The PDK used here is ASAP7 with modified .lib files: the timing, capacitance and power values were changed, while the .lef, .gds and wire RC files are unchanged. All results below are for the modified .lib, and differ from what the original PDK gives.

[src/rtl/rotate_tick_if.sv]
// Signal bundle between the rotate tick generator and its environment.
// btn_step exists only when ROTATE_STEP_EN is defined.
interface rotate_tick_if;
  logic       btn_run;
  logic [1:0] speed;
`ifdef ROTATE_STEP_EN
  logic       btn_step;
`endif
  logic       en;
  logic       running;

`ifdef ROTATE_STEP_EN
  modport master (output btn_run, output speed, output btn_step, input en, input running);
  modport slave  (input btn_run, input speed, input btn_step, output en, output running);
`else
  modport master (output btn_run, output speed, input en, input running);
  modport slave  (input btn_run, input speed, output en, output running);
`endif
endinterface

[src/rtl/rotate_tick_gen.sv]
// Run/pause gated enable-pulse divider for the LED rotator, with debounced buttons.
// Optional single-step button is compiled in when ROTATE_STEP_EN is defined.
module rotate_tick_gen #(
  parameter int unsigned DIV_BASE    = 50_000_000,
  parameter int unsigned DBNC_CYCLES = 500_000,
  parameter int unsigned CNT_W       = 32
) (
  input logic          clk,
  input logic          rst,
  rotate_tick_if.slave tick
);

`ifdef ROTATE_STEP_EN
  localparam int unsigned NumBtn = 2;
`else
  localparam int unsigned NumBtn = 1;
`endif

  localparam logic [CNT_W-1:0] DbncLast = CNT_W'(DBNC_CYCLES - 1);
  localparam logic [CNT_W-1:0] DivBase  = CNT_W'(DIV_BASE);

  typedef enum logic [0:0] {StPause, StRun} state_e;

  logic [NumBtn-1:0] btn_raw;
  logic [NumBtn-1:0] sync1_q, sync2_q;
  logic [NumBtn-1:0] stable_q, stable_d, stable_prev_q;
  logic [NumBtn-1:0] press;
  logic [CNT_W-1:0]  dbnc_q [NumBtn];
  logic [CNT_W-1:0]  dbnc_d [NumBtn];

  logic              run_press, step_press;
  logic [CNT_W-1:0]  term;
  logic [CNT_W-1:0]  cnt_q;
  logic              en_q, running_q;
  state_e            state_q;

`ifdef ROTATE_STEP_EN
  assign btn_raw    = {tick.btn_step, tick.btn_run};
  assign step_press = press[1];
`else
  assign btn_raw    = tick.btn_run;
  assign step_press = 1'b0;
`endif
  assign run_press  = press[0];

  // Counter only runs while the synced level disagrees with the accepted level.
  always_comb begin
    for (int b = 0; b < int'(NumBtn); b++) begin
      stable_d[b] = stable_q[b];
      dbnc_d[b]   = '0;
      if (sync2_q[b] != stable_q[b]) begin
        if (dbnc_q[b] == DbncLast) begin
          stable_d[b] = sync2_q[b];
        end else begin
          dbnc_d[b] = dbnc_q[b] + CNT_W'(1);
        end
      end
    end
  end

  assign press = stable_q & ~stable_prev_q;

  always_ff @(posedge clk or negedge rst) begin
    if (!rst) begin
      sync1_q       <= '0;
      sync2_q       <= '0;
      stable_q      <= '0;
      stable_prev_q <= '0;
      for (int b = 0; b < int'(NumBtn); b++) begin
        dbnc_q[b] <= '0;
      end
    end else begin
      sync1_q       <= btn_raw;
      sync2_q       <= sync1_q;
      stable_q      <= stable_d;
      stable_prev_q <= stable_q;
      for (int b = 0; b < int'(NumBtn); b++) begin
        dbnc_q[b] <= dbnc_d[b];
      end
    end
  end

  assign term = (DivBase >> tick.speed) - CNT_W'(1);

  // A run press always wins the state; a terminal count in the same cycle still emits en.
  always_ff @(posedge clk or negedge rst) begin
    if (!rst) begin
      state_q   <= StPause;
      running_q <= 1'b0;
      en_q      <= 1'b0;
      cnt_q     <= '0;
    end else begin
      case (state_q)
        StRun: begin
          if (cnt_q >= term) begin
            cnt_q <= '0;
            en_q  <= 1'b1;
          end else begin
            cnt_q <= cnt_q + CNT_W'(1);
            en_q  <= 1'b0;
          end
          if (run_press) begin
            state_q   <= StPause;
            running_q <= 1'b0;
            cnt_q     <= '0;
          end
        end
        default: begin
          en_q <= step_press;
          if (run_press) begin
            state_q   <= StRun;
            running_q <= 1'b1;
          end
        end
      endcase
    end
  end

  assign tick.en      = en_q;
  assign tick.running = running_q;

endmodule

[src/flat_wrapper.sv]
// flat-port wrapper written by rule: the top's interface ports become plain ports
module rotate_tick_gen_flat 
#(
  parameter int unsigned DIV_BASE    = 50_000_000,
  parameter int unsigned DBNC_CYCLES = 500_000,
  parameter int unsigned CNT_W       = 32
)
  (clk, rst, tick_btn_run, tick_speed, tick_en, tick_running);
  rotate_tick_if tick_i ();
  input logic clk;
  input logic rst;
  input wire logic [$bits(tick_i.btn_run)-1:0] tick_btn_run;
  input wire logic [$bits(tick_i.speed)-1:0] tick_speed;
  output wire logic [$bits(tick_i.en)-1:0] tick_en;
  output wire logic [$bits(tick_i.running)-1:0] tick_running;
  assign tick_i.btn_run = tick_btn_run;
  assign tick_i.speed = tick_speed;
  assign tick_en = tick_i.en;
  assign tick_running = tick_i.running;
  rotate_tick_gen #(.DIV_BASE(DIV_BASE), .DBNC_CYCLES(DBNC_CYCLES), .CNT_W(CNT_W)) u_core (.clk(clk), .rst(rst), .tick(tick_i));
endmodule
[config.mk]
export PLATFORM = asap7
export DESIGN_NAME = rotate_tick_gen_flat
export DESIGN_NICKNAME = d
export VERILOG_FILES = /design/src/rtl/rotate_tick_if.sv /design/src/rtl/rotate_tick_gen.sv /design/src/flat_wrapper.sv
export SDC_FILE = /design/constraint.sdc
export NUM_CORES = 1
export LEC_CHECK = 0
export BUFFER_PORTS_ARGS = -buffer_cell BUFx2_ASAP7_75t_R
export CORE_AREA = 0.5 0.5 11.5 11.7
export CORNER = TC
export CTS_CLUSTER_SIZE = 8
export DETAILED_ROUTE_END_ITERATION = 7
export DIE_AREA = 0 0 12 12.2
export GPL_TIMING_DRIVEN = 0
export PLACE_DENSITY = 0.66
export SETUP_SLACK_MARGIN = 15.0
export SYNTH_ARGS = -nofsm -noshare
export SYNTH_HDL_FRONTEND = slang
export SYNTH_SLANG_ARGS = --single-unit
export TC_NLDM_LIB_FILES = /design/modified/asap7sc7p5t_AO_RVT_TT_nldm_211120.lib /design/modified/asap7sc7p5t_INVBUF_RVT_TT_nldm_220122.lib /design/modified/asap7sc7p5t_OA_RVT_TT_nldm_211120.lib /design/modified/asap7sc7p5t_SIMPLE_RVT_TT_nldm_211120.lib /design/modified/asap7sc7p5t_SEQ_RVT_TT_nldm_220123.lib
[constraint.sdc]
# times in ps, capacitances in fF
create_clock -name clk -period 290 [get_ports clk]
set_input_delay 14.5 -clock clk [delete_from_list [all_inputs] [get_ports clk]]
set_output_delay 14.5 -clock clk [all_outputs]
set_load 2 [all_outputs]
[asap7_excerpts/config.mk]
# From asap7/config.mk (excerpt)
# The design's config.mk overrides what is set with ?=.
export DONT_USE_CELLS          = *x1p*_ASAP7* *xp*_ASAP7*
export DONT_USE_CELLS          += SDF* ICG*
export MIN_ROUTING_LAYER       ?= M2
export MIN_CLK_ROUTING_LAYER   ?= M4
export MAX_ROUTING_LAYER       ?= M7
[asap7_excerpts/tech.lef]
# From asap7/lef/asap7_tech_1x_201209.lef (excerpt)
LAYER M1
  TYPE ROUTING ;
  DIRECTION VERTICAL ;
  PITCH 0.036 ;
  WIDTH 0.018 ;
END M1
LAYER M2
  TYPE ROUTING ;
  DIRECTION HORIZONTAL ;
  WIDTH 0.018 ;
  PITCH 0.045 0.036 ;
END M2
LAYER M3
  TYPE ROUTING ;
  DIRECTION VERTICAL ;
  PITCH 0.036 ;
  WIDTH 0.018 ;
END M3
LAYER M4
  TYPE ROUTING ;
  DIRECTION HORIZONTAL ;
  PITCH 0.048 ;
  WIDTH 0.024 ;
END M4
LAYER M5
  TYPE ROUTING ;
  DIRECTION VERTICAL ;
  PITCH 0.048 ;
  WIDTH 0.024 ;
END M5
LAYER M6
  TYPE ROUTING ;
  DIRECTION HORIZONTAL ;
  PITCH 0.064 ;
  WIDTH 0.032 ;
END M6
LAYER M7
  TYPE ROUTING ;
  DIRECTION VERTICAL ;
  PITCH 0.064 ;
  WIDTH 0.032 ;
  TYPE ROUTING ;
  DIRECTION VERTICAL ;
END M7
# From asap7/lef/asap7sc7p5t_28_R_1x_220121a.lef (excerpt)
SITE asap7sc7p5t
  CLASS CORE ;
  SIZE 0.054 BY 0.270 ;
END asap7sc7p5t
[asap7_excerpts/setRC.tcl]
# From asap7/setRC.tcl (excerpt)
# Resistance in kohm and capacitance in fF, per um of wire. Final timing uses extracted values instead.
set_layer_rc -layer M2 -resistance 4.62311E-02 -capacitance 1.84542E-01
set_layer_rc -layer M3 -resistance 3.63251E-02 -capacitance 1.53955E-01
set_layer_rc -layer M4 -resistance 2.03083E-02 -capacitance 1.89434E-01
set_layer_rc -layer M5 -resistance 1.93005E-02 -capacitance 1.71593E-01
set_layer_rc -layer M6 -resistance 1.18619E-02 -capacitance 1.76146E-01
set_layer_rc -layer M7 -resistance 1.25311E-02 -capacitance 1.47030E-01
set_wire_rc -signal -resistance 3.23151E-02 -capacitance 1.73323E-01
set_wire_rc -clock -resistance 5.13971E-02 -capacitance 1.44549E-01
[asap7_excerpts/modified/cells.lib]
/* Modified .lib (not the original ASAP7 values) */
/* An excerpt, not the whole library; the values are the modified ones that the flow read. Cells:
   for some kinds of gate, the type with the most total area after synthesis (run 1). Some cells of
   the worst setup path after layout (run 1) are included. Delay tables are given for some arcs of
   that path, cut to the rows and columns near its slews and loads. Where several tables fit an
   arc's edges, the slowest sets its delay; tables that set no delay on this path are left out. The
   other tables are samples, cut to their first index points. All files have the units and
   conditions of the first. Other cells, attributes and tables are omitted. */
/* /design/modified/asap7sc7p5t_AO_RVT_TT_nldm_211120.lib (modified) */
library (asap7sc7p5t_AO_RVT_TT_nldm_211120) {
  delay_model : table_lookup;
  capacitive_load_unit (1,ff);
  leakage_power_unit : "1pW";
  time_unit : "1ps";
  voltage_unit : "1V";
  input_threshold_pct_fall : 50;
  input_threshold_pct_rise : 50;
  nom_voltage : 0.7;
  output_threshold_pct_fall : 50;
  output_threshold_pct_rise : 50;
  slew_lower_threshold_pct_fall : 10;
  slew_lower_threshold_pct_rise : 10;
  slew_upper_threshold_pct_fall : 90;
  slew_upper_threshold_pct_rise : 90;
  lu_table_template (delay_template_7x7_x1) {
    variable_1 : input_net_transition;
    variable_2 : total_output_net_capacitance;
  }
  cell (AO21x1_ASAP7_75t_R) {
    area : 0.08748;
    leakage_power () {
      value : 87.3598;
    }
    pin (Y) {
      direction : output;
      function : "(A1 * A2) + (B)";
      max_capacitance : 46.08;
    }
    pin (A1) {
      direction : input;
      capacitance : 0.43926;
    }
    pin (A2) {
      direction : input;
      capacitance : 0.450316;
    }
    pin (B) {
      direction : input;
      capacitance : 0.450882;
    }
  }
  cell (AO32x1_ASAP7_75t_R) {
    area : 0.11664;
    pin (Y) {
      direction : output;
      function : "(A1 * A2 * A3) + (B1 * B2)";
      max_capacitance : 46.08;
      timing () {
        related_pin : "A3";
        timing_sense : positive_unate;
        timing_type : combinational;
        when : "(A1 * A2 * B1 * !B2)";
        cell_fall (delay_template_7x7_x1) {
          index_1 ("5, 10");
          index_2 ("0.72, 1.44");
          values ( \
            "29.2506, 32.6324", \
            "30.6291, 33.9987" \
          );
        }
      }
    }
    pin (A1) {
      direction : input;
      capacitance : 0.396895;
    }
    pin (A2) {
      direction : input;
      capacitance : 0.329329;
    }
    pin (A3) {
      direction : input;
      capacitance : 0.367608;
    }
    pin (B1) {
      direction : input;
      capacitance : 0.35001;
    }
    pin (B2) {
      direction : input;
      capacitance : 0.316895;
    }
  }
  cell (AOI221x1_ASAP7_75t_R) {
    area : 0.20412;
    pin (Y) {
      direction : output;
      function : "(!A1 * !B1 * !C) + (!A1 * !B2 * !C) + (!A2 * !B1 * !C) + (!A2 * !B2 * !C)";
      max_capacitance : 46.08;
      timing () {
        related_pin : "B1";
        timing_sense : negative_unate;
        timing_type : combinational;
        when : "(A1 * !A2 * B2 * !C)";
        cell_fall (delay_template_7x7_x1) {
          index_1 ("20, 40");
          index_2 ("2.88, 5.76");
          values ( \
            "29.8319, 45.8907", \
            "36.3247, 52.5519" \
          );
        }
      }
    }
    pin (A1) {
      direction : input;
      capacitance : 0.696999;
    }
    pin (A2) {
      direction : input;
      capacitance : 0.660015;
    }
    pin (B1) {
      direction : input;
      capacitance : 0.696748;
    }
    pin (B2) {
      direction : input;
      capacitance : 0.664473;
    }
    pin (C) {
      direction : input;
      capacitance : 0.686711;
    }
  }
}
/* /design/modified/asap7sc7p5t_INVBUF_RVT_TT_nldm_220122.lib (modified) */
library (asap7sc7p5t_INVBUF_RVT_TT_nldm_211120) {
  lu_table_template (delay_template_7x7_x1) {
    variable_1 : input_net_transition;
    variable_2 : total_output_net_capacitance;
  }
  cell (BUFx2_ASAP7_75t_R) {
    area : 0.0729;
    leakage_power () {
      value : 65.4845;
    }
    pin (Y) {
      direction : output;
      function : "A";
      max_capacitance : 92.16;
    }
    pin (A) {
      direction : input;
      capacitance : 0.544965;
    }
  }
  cell (BUFx3_ASAP7_75t_R) {
    area : 0.08748;
    pin (Y) {
      direction : output;
      function : "A";
      max_capacitance : 92.16;
      timing () {
        related_pin : "A";
        timing_sense : positive_unate;
        timing_type : combinational;
        cell_fall (delay_template_7x7_x1) {
          index_1 ("10, 20, 40, 80");
          index_2 ("1.44, 2.88, 5.76, 11.52");
          values ( \
            "18.3329, 20.5664, 24.3236, 30.9962", \
            "22.0225, 24.2364, 27.9728, 34.4761", \
            "28.2286, 30.5576, 34.4179, 41.1153", \
            "36.802, 39.3076, 43.3931, 50.3196" \
          );
        }
      }
    }
    pin (A) {
      direction : input;
      capacitance : 0.642182;
    }
  }
  cell (INVx1_ASAP7_75t_R) {
    area : 0.04374;
    leakage_power () {
      value : 22.5099;
    }
    pin (Y) {
      direction : output;
      function : "!A";
      max_capacitance : 46.08;
      timing () {
        related_pin : "A";
        timing_sense : negative_unate;
        timing_type : combinational;
        cell_rise (delay_template_7x7_x1) {
          index_1 ("5, 10, 20");
          index_2 ("0.72, 1.44");
          values ( \
            "5.04222, 7.18411", \
            "6.35053, 8.47961", \
            "8.46304, 11.1461" \
          );
        }
      }
    }
    pin (A) {
      direction : input;
      capacitance : 0.526939;
    }
  }
}
/* /design/modified/asap7sc7p5t_OA_RVT_TT_nldm_211120.lib (modified) */
library (asap7sc7p5t_OA_RVT_TT_nldm_211120) {
  lu_table_template (delay_template_7x7_x1) {
    variable_1 : input_net_transition;
    variable_2 : total_output_net_capacitance;
  }
  cell (OA211x2_ASAP7_75t_R) {
    area : 0.11664;
    pin (Y) {
      direction : output;
      function : "(A1 * B * C) + (A2 * B * C)";
      max_capacitance : 92.16;
      timing () {
        related_pin : "B";
        timing_sense : positive_unate;
        timing_type : combinational;
        when : "(A1 * A2 * C)";
        cell_fall (delay_template_7x7_x1) {
          index_1 ("5, 10, 20");
          index_2 ("1.44, 2.88");
          values ( \
            "31.9319, 35.5802", \
            "33.5202, 37.1991", \
            "36.5236, 40.1847" \
          );
        }
      }
    }
    pin (A1) {
      direction : input;
      capacitance : 0.361188;
    }
    pin (A2) {
      direction : input;
      capacitance : 0.382512;
    }
    pin (B) {
      direction : input;
      capacitance : 0.291421;
    }
    pin (C) {
      direction : input;
      capacitance : 0.299296;
    }
  }
  cell (OAI21x1_ASAP7_75t_R) {
    area : 0.11664;
    leakage_power () {
      value : 61.6374;
    }
    pin (Y) {
      direction : output;
      function : "(!A1 * !A2) + (!B)";
      max_capacitance : 46.08;
    }
    pin (A1) {
      direction : input;
      capacitance : 0.823176;
    }
    pin (A2) {
      direction : input;
      capacitance : 0.704848;
    }
    pin (B) {
      direction : input;
      capacitance : 0.925511;
    }
  }
}
/* /design/modified/asap7sc7p5t_SIMPLE_RVT_TT_nldm_211120.lib (modified) */
library (asap7sc7p5t_SIMPLE_RVT_TT_nldm_211120) {
  lu_table_template (delay_template_7x7_x1) {
    variable_1 : input_net_transition;
    variable_2 : total_output_net_capacitance;
  }
  power_lut_template (power_template_7x7_x1) {
    variable_1 : input_transition_time;
    variable_2 : total_output_net_capacitance;
  }
  cell (AND3x1_ASAP7_75t_R) {
    area : 0.08748;
    leakage_power () {
      value : 55.418;
    }
    pin (Y) {
      direction : output;
      function : "(A * B * C)";
      max_capacitance : 46.08;
      timing () {
        related_pin : "A";
        timing_sense : positive_unate;
        timing_type : combinational;
        cell_rise (delay_template_7x7_x1) {
          index_1 ("5, 10");
          index_2 ("0.72, 1.44, 2.88");
          values ( \
            "22.5603, 26.4562, 33.1188", \
            "23.895, 27.8396, 34.4257" \
          );
        }
      }
      internal_power () {
        related_pin : "C";
        rise_power (power_template_7x7_x1) {
          index_1 ("5, 10");
          index_2 ("0.72, 1.44");
          values ( \
            "0.0778813, 0.0812786", \
            "0.0753203, 0.0785619" \
          );
        }
      }
    }
    pin (A) {
      direction : input;
      capacitance : 0.448214;
    }
    pin (B) {
      direction : input;
      capacitance : 0.420291;
    }
    pin (C) {
      direction : input;
      capacitance : 0.41974;
    }
  }
  cell (MAJx2_ASAP7_75t_R) {
    area : 0.13122;
    leakage_power () {
      value : 106.186;
    }
    pin (Y) {
      direction : output;
      function : "(A * B) + (A * C) + (B * C)";
      max_capacitance : 92.16;
      timing () {
        related_pin : "A";
        timing_sense : positive_unate;
        timing_type : combinational;
        cell_rise (delay_template_7x7_x1) {
          index_1 ("5, 10, 20");
          index_2 ("1.44, 2.88");
          values ( \
            "19.1897, 22.5949", \
            "20.496, 23.8944", \
            "23.3604, 26.7455" \
          );
        }
      }
    }
    pin (A) {
      direction : input;
      capacitance : 0.40638;
    }
    pin (B) {
      direction : input;
      capacitance : 0.766843;
    }
    pin (C) {
      direction : input;
      capacitance : 0.652127;
    }
  }
  cell (NAND2x1_ASAP7_75t_R) {
    area : 0.08748;
    leakage_power () {
      value : 36.4942;
    }
    pin (Y) {
      direction : output;
      function : "(!A) + (!B)";
      max_capacitance : 46.08;
      timing () {
        related_pin : "A";
        timing_sense : negative_unate;
        timing_type : combinational;
        cell_rise (delay_template_7x7_x1) {
          index_1 ("5, 10");
          index_2 ("0.72, 1.44, 2.88");
          values ( \
            "7.36774, 9.47232, 13.5772", \
            "8.58567, 10.7593, 14.8505" \
          );
        }
      }
    }
    pin (A) {
      direction : input;
      capacitance : 0.772343;
    }
    pin (B) {
      direction : input;
      capacitance : 0.772458;
    }
  }
  cell (NOR2x1_ASAP7_75t_R) {
    area : 0.08748;
    leakage_power () {
      value : 42.6727;
    }
    pin (Y) {
      direction : output;
      function : "(!A * !B)";
      max_capacitance : 46.08;
      timing () {
        related_pin : "B";
        timing_sense : negative_unate;
        timing_type : combinational;
        cell_rise (delay_template_7x7_x1) {
          index_1 ("10, 20, 40");
          index_2 ("0.72, 1.44, 2.88");
          values ( \
            "7.67363, 10.0562, 14.5142", \
            "9.69954, 12.5019, 17.0822", \
            "12.3837, 16.127, 22.0099" \
          );
        }
      }
    }
    pin (A) {
      direction : input;
      capacitance : 1.02139;
    }
    pin (B) {
      direction : input;
      capacitance : 1.03752;
    }
  }
  cell (OR3x1_ASAP7_75t_R) {
    area : 0.08748;
    leakage_power () {
      value : 68.1627;
    }
    pin (Y) {
      direction : output;
      function : "(A) + (B) + (C)";
      max_capacitance : 46.08;
      internal_power () {
        related_pin : "C";
        rise_power (power_template_7x7_x1) {
          index_1 ("5, 10");
          index_2 ("0.72, 1.44, 2.88");
          values ( \
            "0.060857, 0.0634032, 0.0656", \
            "0.0586132, 0.0611121, 0.0637075" \
          );
        }
      }
    }
    pin (A) {
      direction : input;
      capacitance : 0.479122;
    }
    pin (B) {
      direction : input;
      capacitance : 0.44798;
    }
    pin (C) {
      direction : input;
      capacitance : 0.448212;
    }
  }
  cell (OR4x1_ASAP7_75t_R) {
    area : 0.10206;
    pin (Y) {
      direction : output;
      function : "(A) + (B) + (C) + (D)";
      max_capacitance : 46.08;
      timing () {
        related_pin : "D";
        timing_sense : positive_unate;
        timing_type : combinational;
        cell_fall (delay_template_7x7_x1) {
          index_1 ("10, 20");
          index_2 ("1.44, 2.88");
          values ( \
            "34.2291, 39.6394", \
            "35.775, 41.1847" \
          );
        }
      }
    }
    pin (A) {
      direction : input;
      capacitance : 0.482902;
    }
    pin (B) {
      direction : input;
      capacitance : 0.447003;
    }
    pin (C) {
      direction : input;
      capacitance : 0.443699;
    }
    pin (D) {
      direction : input;
      capacitance : 0.459458;
    }
  }
  cell (TIEHIx1_ASAP7_75t_R) {
    area : 0.04374;
    leakage_power () {
      value : 0.341965;
    }
    pin (H) {
      direction : output;
      function : "1";
    }
  }
  cell (XOR2x2_ASAP7_75t_R) {
    area : 0.16038;
    leakage_power () {
      value : 122.04;
    }
    pin (Y) {
      direction : output;
      function : "(A * !B) + (!A * B)";
      max_capacitance : 92.16;
      timing () {
        related_pin : "A";
        timing_sense : positive_unate;
        timing_type : combinational;
        when : "!B";
        cell_rise (delay_template_7x7_x1) {
          index_1 ("5, 10, 20");
          index_2 ("1.44, 2.88");
          values ( \
            "13.8864, 16.2415", \
            "14.6136, 16.967", \
            "15.962, 18.3044" \
          );
        }
      }
    }
    pin (A) {
      direction : input;
      capacitance : 0.681419;
    }
    pin (B) {
      direction : input;
      capacitance : 0.719303;
    }
  }
}
/* /design/modified/asap7sc7p5t_SEQ_RVT_TT_nldm_220123.lib (modified) */
library (asap7sc7p5t_SEQ_RVT_TT_nldm_220123) {
  lu_table_template (delay_template_7x7) {
    variable_1 : input_net_transition;
    variable_2 : total_output_net_capacitance;
  }
  power_lut_template (passive_power_template_7x1) {
    variable_1 : input_transition_time;
  }
  cell (DFFASRHQNx1_ASAP7_75t_R) {
    area : 0.37908;
    leakage_power () {
      value : 115.422;
    }
    pin (QN) {
      direction : output;
      function : "IQN";
      max_capacitance : 46.08;
      timing () {
        related_pin : "CLK";
        timing_sense : non_unate;
        timing_type : rising_edge;
        cell_fall (delay_template_7x7) {
          index_1 ("10, 20");
          index_2 ("1.44, 2.88");
          values ( \
            "35.9147, 41.3672", \
            "37.9301, 43.3837" \
          );
        }
      }
    }
    pin (CLK) {
      direction : input;
      capacitance : 0.379577;
      internal_power () {
        when : "(!D * !RESETN * !SETN * !QN)";
        rise_power (passive_power_template_7x1) {
          index_1 ("5, 10");
          values ( \
            "0.178899, 0.176952" \
          );
        }
      }
    }
    pin (D) {
      direction : input;
      capacitance : 0.460577;
    }
    pin (RESETN) {
      direction : input;
      capacitance : 0.606628;
    }
    pin (SETN) {
      direction : input;
      capacitance : 0.885149;
    }
    ff (IQN,IQNN) {
      clear : "!SETN";
      clocked_on : "CLK";
      next_state : "!D";
      preset : "!RESETN";
    }
  }
}
# results with the modified .lib
# Word level (Yosys, flattened, before mapping)
# Index checks and enable logic that the tools add are counted.
dict set report word_totals {
  regBits 71
  out_inout_bits 2
  elab_cells 31
}
dict set report classes {
  add_sub_neg 3
  n_lt_le_gt_ge 1
  n_eq_ne 2
  n_shift 1
  mux 12
  bitwise_logic 2
  reduce_logical 1
}
# operator count
set op_table {}
lappend op_table {{$mux 32} 4}
lappend op_table {{$add 32x1->32 const B} 2}
lappend op_table {{$eq 32x19->1 const B} 1}
lappend op_table {{$ge 32x32->1} 1}
lappend op_table {{$shr 26x2->32 const A} 1}
lappend op_table {{$sub 32x1->32 const B} 1}
lappend op_table {{$mux 1} 8}
lappend op_table {{$reduce_and 2->1} 1}
lappend op_table {{$and 1x1->1} 1}
lappend op_table {{$ne 1x1->1} 1}
lappend op_table {{$not 1->1} 1}

# Depth between registers and ports, before layout
# Gate-level depths: netlist (run 1).
dict set report logic_depth {
  depth_word 5
  ltp_mapped 11
}

# Worst setup path before layout (run 1)
# OpenSTA, ideal clock, no wires.
dict set report synth_timing {
  path_type {register -> register}
  start {register u_core.dbnc_q[1] (netlist bit)}
  end {register u_core.dbnc_q[28] (netlist bit)}
  setup_ps 11.2
  t_arrival_ps 314.8
  required_time_ps 278.8
  path_slack_ps -36.0
  path_stages_with_launch 10
  n_path_buf 1
  synth_period_minus_slack_ps 326.0
  path_cell_list {DFFASRHQNx1 OR5x1 OR3x1 OR4x1 OR3x1 BUFx6f OR3x1 OR4x1 XOR2x2 AND2x2}
}
# element line_no
set synth_lines {}
lappend synth_lines {{from (decl)} rotate_tick_gen.sv:28} ;# logic [CNT_W-1:0] dbnc_q [NumBtn];
lappend synth_lines {{from (signal, indexed assignment)} rotate_tick_gen.sv:78} ;# dbnc_q[b] <= dbnc_d[b];

# Final worst setup path (run 1)
dict set report layout_timing {
  start {register u_core.cnt_q[3]}
  end {register u_core.cnt_q[12]}
}
dict set report layout_between {
  elab_chain_len 3
  word_cells_on_any_way 4
}
# element line_no
set layout_rtl {}
lappend layout_rtl {{from (decl)} rotate_tick_gen.sv:33} ;# logic [CNT_W-1:0] cnt_q;
lappend layout_rtl {{from (signal assigned)} rotate_tick_gen.sv:99} ;# cnt_q <= cnt_q + CNT_W'(1);
lappend layout_rtl {{$add 32x1->32 / $ge 32x32->1 (equally long branches)} {rotate_tick_gen.sv:99, rotate_tick_gen.sv:95}}
lappend layout_rtl {{$mux 32 (*)} rotate_tick_gen.sv:95} ;# if (cnt_q >= term) begin
lappend layout_rtl {{$mux 32 (*)} rotate_tick_gen.sv:102} ;# if (run_press) begin
# Mark *: on every way between the ends. The rest lies on a longest branch, timed or not.
# A chain may end at the register's enable or synchronous reset.

# The excerpt's cells in the synthesized netlist (run 1)
# cell_type count area_um2
set synth_cells_by_type {}
lappend synth_cells_by_type {DFFASRHQNx1 65 24.640}
lappend synth_cells_by_type {AND3x1 32 2.799}
lappend synth_cells_by_type {OR3x1 28 2.449}
lappend synth_cells_by_type {NAND2x1 25 2.187}
lappend synth_cells_by_type {BUFx2 28 2.041}
lappend synth_cells_by_type {AO21x1 21 1.837}
lappend synth_cells_by_type {OR4x1 18 1.837}
lappend synth_cells_by_type {XOR2x2 11 1.764}
lappend synth_cells_by_type {NOR2x1 19 1.662}
lappend synth_cells_by_type {OAI21x1 13 1.516}
lappend synth_cells_by_type {INVx1 32 1.400}
lappend synth_cells_by_type {AO32x1 6 0.700}
lappend synth_cells_by_type {OA211x2 5 0.583}
lappend synth_cells_by_type {AOI221x1 1 0.204}
lappend synth_cells_by_type {MAJx2 1 0.131}
lappend synth_cells_by_type {BUFx3 1 0.087}
lappend synth_cells_by_type {TIEHIx1 1 0.044}
lappend synth_cells_by_type {{other types (15)} 83 9.331}
lappend synth_cells_by_type {total 390 55.214}

# Slew, load and delay along the final worst setup path (run 1)
# With extracted wires. A load is pins plus wire; the timer also models wire resistance, so a delay can differ from the table's value at that load.
dict set report layout_launch {
  path_type {register -> register}
  launch_clock_arrival_ps 60.2
}
# cell_type arc edges input_wire_delay_ps input_transition_ps load_cap_fF arc_delay_ps
set layout_path_arcs {}
lappend layout_path_arcs {DFFASRHQNx1 {CLK -> QN} {rise -> fall} 0.0 19.3 1.74 38.9}
lappend layout_path_arcs {OR4x1 {D -> Y} {fall -> fall} 0.2 18.3 2.74 40.0}
lappend layout_path_arcs {AO221x1 {C -> Y} {fall -> fall} 0.7 23.9 0.90 34.1}
lappend layout_path_arcs {OA211x2 {B -> Y} {fall -> fall} 0.1 13.1 1.08 33.5}
lappend layout_path_arcs {NOR2x1 {B -> Y} {fall -> rise} 0.1 12.8 0.41 7.2}
lappend layout_path_arcs {AO221x1 {A2 -> Y} {rise -> rise} 0.0 7.8 1.60 30.4}
lappend layout_path_arcs {AOI221x1 {B1 -> Y} {rise -> fall} 0.2 20.6 4.72 40.1}
lappend layout_path_arcs {BUFx3 {A -> Y} {fall -> fall} 0.3 71.6 3.42 38.1}
lappend layout_path_arcs {BUFx3 {A -> Y} {fall -> fall} 0.4 15.0 1.21 19.8}
lappend layout_path_arcs {AO32x1 {A3 -> Y} {fall -> fall} 0.1 7.6 0.70 29.8}
dict set report layout_capture {
  t_arrival_ps 374.4
  required_time_ps 346.2
  path_slack_ps -28.1
}

# results with the modified .lib
==> results.yml, run 1 <==
global_routing:
  grt_pass1_vias: 3596
  grt_use_total_pct: 8.91
  grt_max_degree: 66
  grt_pass1_wl_microns: 1680
  overflow: 0
yosys:
  ys_ff_latch: 65
  ys_types: 32
  synth.top_cells.by_count: "DFFASRHQNx1, AND3x1, INVx1"
  async_reset_ff_share_pct: 100
  syn_area_sq_um: 55.2
  synth-seq-area-share_pct: 44.6
  yosysTopAreaCell: "DFFASRHQNx1"
  yosys_warnings: 1
  syn_area_per_cell_sq_um: 0.142
  synth_comb_area_leader: "simple AND/OR/NAND/NOR gates"
  synth_compound_area_share_pct: 15.5
  synthAdderAreaFrac_pct: 0.238
  synth-main-ff-cell: "DFFASRHQNx1"
  synth.most_common_cell: "DFFASRHQNx1"
  synth_xor_area_share_pct: 4.94
  synthTopCellsByArea: "DFFASRHQNx1, AND3x1, OR3x1, NAND2x1, BUFx2"
  syn_inst: 390
  synth_top_area_share_pct: 44.6
  synthSimpleGateAreaFrac_pct: 28.0
layout:
  diodes: 0
  nets: 491
  drive_above_1_share_pct: 27.9
  final_util_pct: 54.1
  areaGrowthSynthToFinish_pct: 18.3
setup_path:
  setup.worst_path.end_class: "register"
  critPathMaxFanout: 7
  worstPathRequired_ps: 346
  critical_path_class: "reg -> reg"
  crit_arrival_ps: 374
  startpoint_type: "register"
timing:
  whs_ps: 10.6
  finalCritPeriodShare_pct: 110
  period_minus_slack_ps: 318
  final_max_slew_viol_count: 0
  clock.fmax_ghz: 3.14
  setup_viol: 32
  slew_headroom_pct: 21.8
  skew_ps: 3.80
  setup_ws_ps: -28.1
  rsz0062_at_grt: "true"
  tightest_slew_ps: 250
  hold_viol: 0
die:
  rows: 41
  ios: 7
  core_region_area_sq_um: 121
  dieArea_sq_um: 146
  start_util_pct: 45.7
  fp.dieW_microns: 12
  fp.dieH_microns: 12.2
placed_design:
  io_buffers: 6
  hpwl_microns: 679
  place_congestion: 0.538
power:
  sw_frac_of_total_pct: 35.9
  power.total_w: 0.000288
  p_comb_share_pct: 8.4
  p_leak_nw: 27.1
  pwr-share-clk_pct: 57.1
  cellInternalPower_w: 0.000185
  seq_power_share_pct: 34.4
  ir_worst_vdd_uv: 2050
  switching_power_w: 0.000103
  p_per_area_nw_per_um2: 4410
route:
  wl_per_cell_microns: 1.81
  wl_m3_microns: 565
  highest_layer: "M5"
  wl_microns: 1040
  drt-m2-wl_microns: 391
  viasPerCell: 6.83
  first_pass_iters: 4
  antenna_left: 0
  dr_total_vias: 3911
  drt_iter0_drc: 67
  drc_errors: 0
  routed-wl-m4_microns: 61
clocking:
  cts-root-buf: "BUFx4"
  numCtsBuffers: 9
  clockBufferDepth: 2
  clock_latency_ps: 61
  cts_tree: "built"
  clkSinkCount: 65
  cts.htree.levels: 3
  clk_pin_slew_ps: 19
status:
  violations: "setup timing"
  status: "finished, violations left"
job:
  maxCapViolCount: 0
hold_path:
  hold_path_class: "in -> reg"
==> area by class of cell <==
cell class,count,area [sq um]
tie,65,2.84
sequential,65,24.6
timing repair buffer,36,3.41
clock inverter,2,0.117
fill,629,55.4
inverter,32,1.40
clock buffer,14,1.79
multi-input combinational,262,27.4
buffer,15,1.30
tap,82,2.39
==> logic make-up after synthesis <==
logic type      count (synthesis)
other cells                     1
flops                          65
compound gates                 74
fa+ha+maj                       1
xor+xnor                       17
simple gates                  170
buf+inv                        62
==> registers in the layout, summed over array words and instances, names as in the netlist <==
signal,count
u_core.cnt_q,26
u_core.dbnc_q,32
u_core.stable_prev_q,1
u_core.stable_q,1
u_core.state_q,1
u_core.sync1_q,1
u_core.sync2_q,1
u_core.tick.en,1
u_core.tick.running,1
==> per-layer routing <==
metal / track usage, % / vias to the layer above
M1: - / 1486
M2: 19.5 / 2227
M3: 19.8 / 172
M4: 1.58 / 26
M5: 2.47 / 0
M6: 0 / 0
M7: 0 / -
==> power groups by stage <==
stage	Clock, W	Sequential, W	Combinational, W
6_report	0.000165	0.0000992	0.0000243
5_1_grt	0.000176	0.0000992	0.0000264
4_1_cts	0.000166	0.0000992	0.0000237
3_5_place_dp	0	0.000103	0.0000217
3_3_place_gp	0	0.000103	0.0000216
2_1_floorplan	0	0.000102	0.0000142
==> critical path: stages (launching register included) <==
cell         delay [ps]
DFFASRHQNx1          39
OR4x1                40
AO221x1              34
OA211x2              34
NOR2x1                7
AO221x1              30
AOI221x1             40
BUFx3                38
BUFx3                20
AO32x1               30
==> final timing paths <==
| kind | startpoint | endpoint | slack (ps) | depth (start not counted) |
|---|---|---|---|---|
| max | u_core.cnt_q[3]$_DFFE_PN0P_ | u_core.cnt_q[12]$_DFFE_PN0P_ | -28 | 9 |
| min | tick_btn_run | u_core.sync1_q$_DFF_PN0_ | 11 | 4 |
| max reg2reg | u_core.cnt_q[3]$_DFFE_PN0P_ | u_core.cnt_q[12]$_DFFE_PN0P_ | -28 | 9 |
| min reg2reg | u_core.sync1_q$_DFF_PN0_ | u_core.sync2_q$_DFF_PN0_ | 27 | 1 |
| max in group asynchronous | rst | u_core.dbnc_q[24]$_DFF_PN0_ | 224 | 1 |
| min in group asynchronous | rst | u_core.cnt_q[22]$_DFFE_PN0P_ | 18 | 1 |
==> cell usage in the layout, fill, tap and decap left out, types with 7 or more instances in the layout <==
| master | Yosys | routed |
|---|---|---|
| DFFASRHQNx1 | 65 | 65 |
| TIEHIx1 | 1 | 65 |
| INVx1 | 32 | 33 |
| AND3x1 | 32 | 32 |
| OR3x1 | 28 | 27 |
| NAND2x1 | 25 | 25 |
| BUFx3 | 1 | 23 |
| AO21x1 | 21 | 21 |
| BUFx2 | 28 | 19 |
| NOR2x1 | 19 | 19 |
| OR4x1 | 18 | 18 |
| OR2x2 | 17 | 17 |
| OAI21x1 | 13 | 13 |
| XOR2x2 | 11 | 11 |
| BUFx6f | 1 | 9 |
| AND2x4 | 0 | 9 |
| BUFx4 | 0 | 9 |
| AND2x2 | 17 | 8 |
| OA21x2 | 8 | 8 |
| AO22x1 | 10 | 8 |
| AND4x1 | 7 | 7 |
==> through the flow <==
stage	area, sq um	std cells	setup slack, ps	TNS [ps]
2_1_floorplan	58.7	454	-25.8	-420
3_3_place_gp	61.5	542	-47.5	-1114
3_5_place_dp	61.5	542	-50.0	-1172
4_1_cts	64.8	569	-27.7	-573
5_1_grt	65.3	573	-34.8	-760
6_report	65.3	573	-28.1	-533
==> repair_timing <==
item	in CTS	in global routing
pin swaps	53	23
hold buffers	3	0
gates resized for setup	10	6
setup buffers	21	4
endpoints found under the hold margin	1	0
gates cloned	2	0
endpoints found under the setup margin	40	43
Note: power is estimated with default switching activity, not from simulation.
==> inputs of run 2 (changes only) <==
--- a/config.mk
+++ b/config.mk
@@ -5,12 +5,12 @@
 export SDC_FILE = /design/constraint.sdc
 export NUM_CORES = 1
 export LEC_CHECK = 0
-export BUFFER_PORTS_ARGS = -buffer_cell BUFx2_ASAP7_75t_R
 export CORE_AREA = 0.5 0.5 11.5 11.7
 export CORNER = TC
 export CTS_CLUSTER_SIZE = 8
 export DETAILED_ROUTE_END_ITERATION = 7
 export DIE_AREA = 0 0 12 12.2
+export DONT_BUFFER_PORTS = 1
 export GPL_TIMING_DRIVEN = 0
 export PLACE_DENSITY = 0.66
 export SETUP_SLACK_MARGIN = 15.0
# results with the modified .lib
==> run 2 against run 1 <==
- the run still ends with setup timing unresolved
- combinational power down 7%
- global-route usage about the same
- sequential power about the same
- clock power down 21%
- flip-flop and latch count unchanged
- setup slack better by 10 ps
- register-to-register slack better by 10 ps
- sequential share of layout area up 0.59 points
- wire length up 0.96%
- critical endpoint is now u_core.cnt_q[16]$_DFFE_PN0P_
==> results.yml, run 2 (synthesized netlist as in run 1, its figures left out) <==
status:
  status: "finished, violations left"
  violations: "setup timing"
placed_design:
  placed_cell_area_sq_um: 61.0
  pre_cts_slack_ps: -50.5
  hpwl_microns: 680
  io_buffers: 0
  place_congestion: 0.528
clocking:
  clock_latency_ps: 61
  clockBufferDepth: 2
  cts_tree: "built"
  cts-root-buf: "BUFx4"
  clkSinkCount: 65
  numCtsBuffers: 9
  cts.htree.levels: 3
  clk_pin_slew_ps: 19
setup_path:
  cp_cell_sequence: "OR4x1 > AO221x1 > OA211x2 > NOR2x1 > AO221x1 > AOI221x1 > BUFx6f > BUFx2 > AO22x1 > BUFx3"
  slowest_delay_ps: 39
  crit_path_top_delay_cell: "DFFASRHQNx1"
  r2r_cells: 10
  path_delay_family: "compound AO/OA/AOI/OAI gates"
  startpoint_type: "register"
  crit_arrival_ps: 365
  critical_path_class: "reg -> reg"
  critPathMaxFanout: 8
  path_depth: 10
  worstPathRequired_ps: 348
  setup.worst_path.end_class: "register"
  critical_path_buf_inv_count: 3
  crit_path_frequent_cell: "AO221x1"
timing:
  period_minus_slack_ps: 308
  clock.fmax_ghz: 3.25
  setup_ws_ps: -17.8
  finalCritPeriodShare_pct: 106
  setup_viol: 29
  tightest_slew_ps: 267
  skew_ps: 3.96
  hold_viol: 0
  final_max_slew_viol_count: 0
  rsz0062_at_grt: "true"
  slew_headroom_pct: 16.7
  finalSetupTns_ps: -336
route:
  dr_total_vias: 3925
  routed-wl-m4_microns: 72
  wl_per_cell_microns: 1.85
  drt_iter0_drc: 84
  first_pass_iters: 3
  wl_m3_microns: 568
  viasPerCell: 6.95
  drt-m2-wl_microns: 380
  antenna_left: 0
  drc_errors: 0
  wl_microns: 1050
global_routing:
  grt_busiest_layer: "M2"
  grt_max_degree: 66
  m3_usage_pct: 19.4
  grt_pass1_wl_microns: 1690
  grt_pass1_vias: 3583
  gr-usage-m2_pct: 19.4
  overflow: 0
  use_m4_pct: 1.85
  grt_use_total_pct: 8.96
layout:
  multi_input_area_sq_um: 27.4
  design_area_sq_um: 64.3
  drive_above_1_share_pct: 25.9
  diodes: 0
  reg.largest.list: "u_core.dbnc_q x32, u_core.cnt_q x26"
  register_area_sq_um: 24.6
  nets: 486
  areaGrowthSynthToFinish_pct: 16.5
  top_register: "u_core.dbnc_q"
  layout_common_cells: "DFFASRHQNx1, TIEHIx1, INVx1"
  final_util_pct: 53.3
  fill_cells: 629
  largest_reg_flops: 32
power:
  ir_worst_vdd_uv: 2040
  switching_power_w: 0.0000949
  cellInternalPower_w: 0.000158
  sw_frac_of_total_pct: 37.5
  p_per_area_nw_per_um2: 3940
  seq_power_share_pct: 39.2
  pwr-share-clk_pct: 51.9
  p_comb_share_pct: 8.9
  p_leak_nw: 26.2
die:
  fp.dieW_microns: 12
  core_region_area_sq_um: 121
  start_util_pct: 45.7
  dieArea_sq_um: 146
  fp.dieH_microns: 12.2
  rows: 41
  ios: 7
job:
  maxCapViolCount: 0
hold_path:
  hold_path_class: "in -> async"
## run 2: cell count changes in the layout (fill, tap and decap cells not counted)
cell    previous run  this run
BUFx8              5         1
BUFx4f             0         2
INVx1             33        34
INVx3              1         0
OR3x1             27        28
BUFx3             23        21
AO22x2             2         0
BUFx2             19        15
AO22x1             8        10
OR3x2              1         0
## run 2: path summary, 6_finish.rpt
| path | startpoint | end | slack [ps] |
|---|---|---|---|
| worst max register to register | u_core.cnt_q[2]$_DFFE_PN0P_ | u_core.cnt_q[16]$_DFFE_PN0P_ | -18 |
| min in group clk | tick_btn_run | u_core.sync1_q$_DFF_PN0_ | 12 |
| worst max-delay path | u_core.cnt_q[2]$_DFFE_PN0P_ | u_core.cnt_q[16]$_DFFE_PN0P_ | -18 |
| max in group asynchronous | rst | u_core.dbnc_q[4]$_DFF_PN0_ | 221 |
| worst min-delay path | rst | u_core.cnt_q[9]$_DFFE_PN0P_ | 10 |
| worst min register to register | u_core.sync1_q$_DFF_PN0_ | u_core.sync2_q$_DFF_PN0_ | 28 |
## run 2: layer usage
layer  vias up  part of all wire (%)
M7           -                     0
M6           0                     0
M1        1473                     -
M5           0                   2.5
M3         173                    54
M4          20                   6.9
M2        2259                    36
## run 2: power by group through the flow
stage	logic (W)	registers [W]	clock network, W
3_5_place_dp	0.0000157	0.000103	0
2_1_floorplan	0.0000142	0.000102	0
5_1_grt	0.0000244	0.0000993	0.000143
6_report	0.0000226	0.0000993	0.000131
3_3_place_gp	0.0000156	0.000103	0
4_1_cts	0.0000225	0.0000993	0.000134
## run 2: final cells by class
type,instances,area share (%)
Multi-Input combinational cell,262,42.6
Tie cell,65,4.42
Clock buffer,11,1.93
Tap cell,82,3.72
Buffer,16,2.24
Inverter,32,2.18
Timing Repair Buffer,30,4.49
Clock inverter,2,0.136
Sequential cell,65,38.3
## run 2: timing repair
action / CTS / global route
gates resized for setup: 7 / 6
cloned: 2 / 0
setup buffers: 19 / 4
hold buffers: 5 / 0
pin swaps: 57 / 27
setup endpoints to repair: 40 / 42
endpoints found under the hold margin: 66 / 0
## run 2: stage by stage
step | instances | hold slack [ps] | power (W)
floorplan | 454 | 1.80 | 0.000117
global placement | 536 | 3.19 | 0.000118
detailed placement | 536 | 3.12 | 0.000118
CTS | 561 | 7.96 | 0.000256
global route | 565 | 8.22 | 0.000267
finish | 565 | 9.97 | 0.000253
==> inputs of run 3 (changes only) <==
--- a/config.mk
+++ b/config.mk
@@ -13,7 +13,7 @@
 export DONT_BUFFER_PORTS = 1
 export GPL_TIMING_DRIVEN = 0
 export PLACE_DENSITY = 0.66
-export SETUP_SLACK_MARGIN = 15.0
+export SETUP_SLACK_MARGIN = 2.0
 export SYNTH_ARGS = -nofsm -noshare
 export SYNTH_HDL_FRONTEND = slang
 export SYNTH_SLANG_ARGS = --single-unit
# results with the modified .lib
==> run 3 against run 2 <==
- the flow still finishes with violations (setup timing)
- clock skew fell by 0.19 ps
- global-route usage is 0.17 points lower
- combinational power about the same
- clock power rose by 6%
- total power up 3.0%
==> results.yml, run 3 (synthesized netlist as in run 1, its figures left out) <==
power:
  p_per_area_nw_per_um2: 4090
  ir_worst_vdd_uv: 1740
  p_leak_nw: 25.5
global_routing:
  overflow: 0
  m3_usage_pct: 19.3
  grt_pass1_wl_microns: 1660
  grt_pass1_vias: 3592
  grt_max_degree: 66
  gr-usage-m2_pct: 19.2
  use_m4_pct: 1.98
  grt_use_total_pct: 8.79
  grt_busiest_layer: "M3"
die:
  fp.dieH_microns: 12.2
  core_region_area_sq_um: 121
  dieArea_sq_um: 146
  start_util_pct: 45.7
  rows: 41
  ios: 7
  fp.dieW_microns: 12
clocking:
  cts.htree.levels: 3
  clk_pin_slew_ps: 19
  cts_tree: "built"
  clock_latency_ps: 61
  cts-root-buf: "BUFx4"
  clkSinkCount: 65
  clockBufferDepth: 2
  numCtsBuffers: 9
timing:
  whs_ps: 11.2
  hold_viol: 0
  setup_viol: 19
  finalCritPeriodShare_pct: 106
  slew_headroom_pct: 19.4
  setup_ws_ps: -17.1
  final_max_slew_viol_count: 0
  rsz0062_at_grt: "true"
  clock.fmax_ghz: 3.26
  tightest_slew_ps: 258
  period_minus_slack_ps: 307
  finalSetupTns_ps: -201
  skew_ps: 3.77
setup_path:
  cp_cell_sequence: "OR4x1 > AO221x1 > OA211x2 > NOR2x1 > AO221x1 > AOI221x1 > BUFx6f > BUFx3 > BUFx3 > AO32x1"
  crit_path_top_delay_cell: "OR4x1"
  setup.worst_path.end_class: "register"
  critical_path_class: "reg -> reg"
  startpoint_type: "register"
  critPathMaxFanout: 8
  worstPathRequired_ps: 347
  crit_arrival_ps: 364
  slowest_delay_ps: 39
layout:
  diodes: 0
  design_area_sq_um: 63.8
  drive_above_1_share_pct: 26.3
  top_register: "u_core.dbnc_q"
  reg.largest.list: "u_core.dbnc_q x32, u_core.cnt_q x26"
  nets: 483
  largest_reg_flops: 32
  areaGrowthSynthToFinish_pct: 15.5
  layout_common_cells: "DFFASRHQNx1, TIEHIx1, INVx1"
route:
  drc_errors: 0
  antenna_left: 0
  viasPerCell: 6.80
  wl_microns: 1010
  dr_total_vias: 3835
  wl_per_cell_microns: 1.79
  drt_iter0_drc: 88
  first_pass_iters: 2
status:
  violations: "setup timing"
  status: "finished, violations left"
placed_design:
  hpwl_microns: 683
  io_buffers: 0
  placed_cell_area_sq_um: 60.9
  place_congestion: 0.519
hold_path:
  hold_path_class: "in -> reg"
job:
  maxCapViolCount: 0
run 3: path summary, 6_finish.rpt:
| path | startpoint | end | slack [ps] | depth (start not counted) |
|---|---|---|---|---|
| setup / recovery | u_core.cnt_q[0]$_DFFE_PN0P_ | u_core.cnt_q[14]$_DFFE_PN0P_ | -17 | 10 |
| setup reg to reg | u_core.cnt_q[0]$_DFFE_PN0P_ | u_core.cnt_q[14]$_DFFE_PN0P_ | -17 | 10 |
| hold reg to reg | u_core.sync1_q$_DFF_PN0_ | u_core.sync2_q$_DFF_PN0_ | 29 | 1 |
| max in group asynchronous | rst | u_core.dbnc_q[27]$_DFF_PN0_ | 224 | 1 |
| hold / removal | tick_btn_run | u_core.sync1_q$_DFF_PN0_ | 11 | 4 |
| min in group asynchronous | rst | u_core.cnt_q[10]$_DFFE_PN0P_ | 16 | 1 |
run 3: per-layer routing:
metal  vias up  part of all wire, %  wire, microns
M1        1469                    -              -
M2        2215                   38            383
M3         134                   55            557
M4          17                  5.2             53
M5           0                  1.7             17
M6           0                    0              0
M7           -                    0              0
run 3: through the flow:
step           utilization (%)  setup slack (ps)  power, W  cells
2_1_floorplan                -             -25.9  0.000117    454
5_1_grt                   52.8             -24.4  0.000273    564
6_report                  52.8             -17.1  0.000261    564
3_3_place_gp              50.4             -50.8  0.000118    536
3_5_place_dp              50.4             -52.8  0.000118    536
4_1_cts                   52.4             -37.6  0.000263    560
run 3: final cells by class:
type | instances | area [sq um]
plain buffers | 12 | 0.977
clock buffers | 11 | 1.24
clock inverters | 4 | 0.233
fillers | 618 | 57.0
inverters | 32 | 1.40
multi-input cells | 262 | 27.3
flip-flops and latches | 65 | 24.6
well taps | 82 | 2.39
tie cells | 65 | 2.84
repair buffers | 31 | 2.73
run 3: what timing repair did:
item,in CTS,in global routing
pin swaps,52,14
gates cloned,2,0
resized for setup,8,3
hold buffers,5,0
endpoints found under the setup margin,39,36
hold endpoints to repair,66,0
setup buffers,19,5
run 3: power by group:
part | leakage, nW | switching [W] | internal (W) | total, W
logic | 20.9 | 0.0000164 | 0.00000611 | 0.0000225
clock network | 0.819 | 0.0000827 | 0.0000562 | 0.000139
registers | 3.69 | 0.000000768 | 0.0000985 | 0.0000993
total | 25.5 | 0.0000999 | 0.000161 | 0.000261
run 3: critical path: cells and delay by family, from the launching register on:
family	cells	cell delay [ps]
compound gates	5	147
buf+inv	3	67
flops	1	38
simple gates	2	48
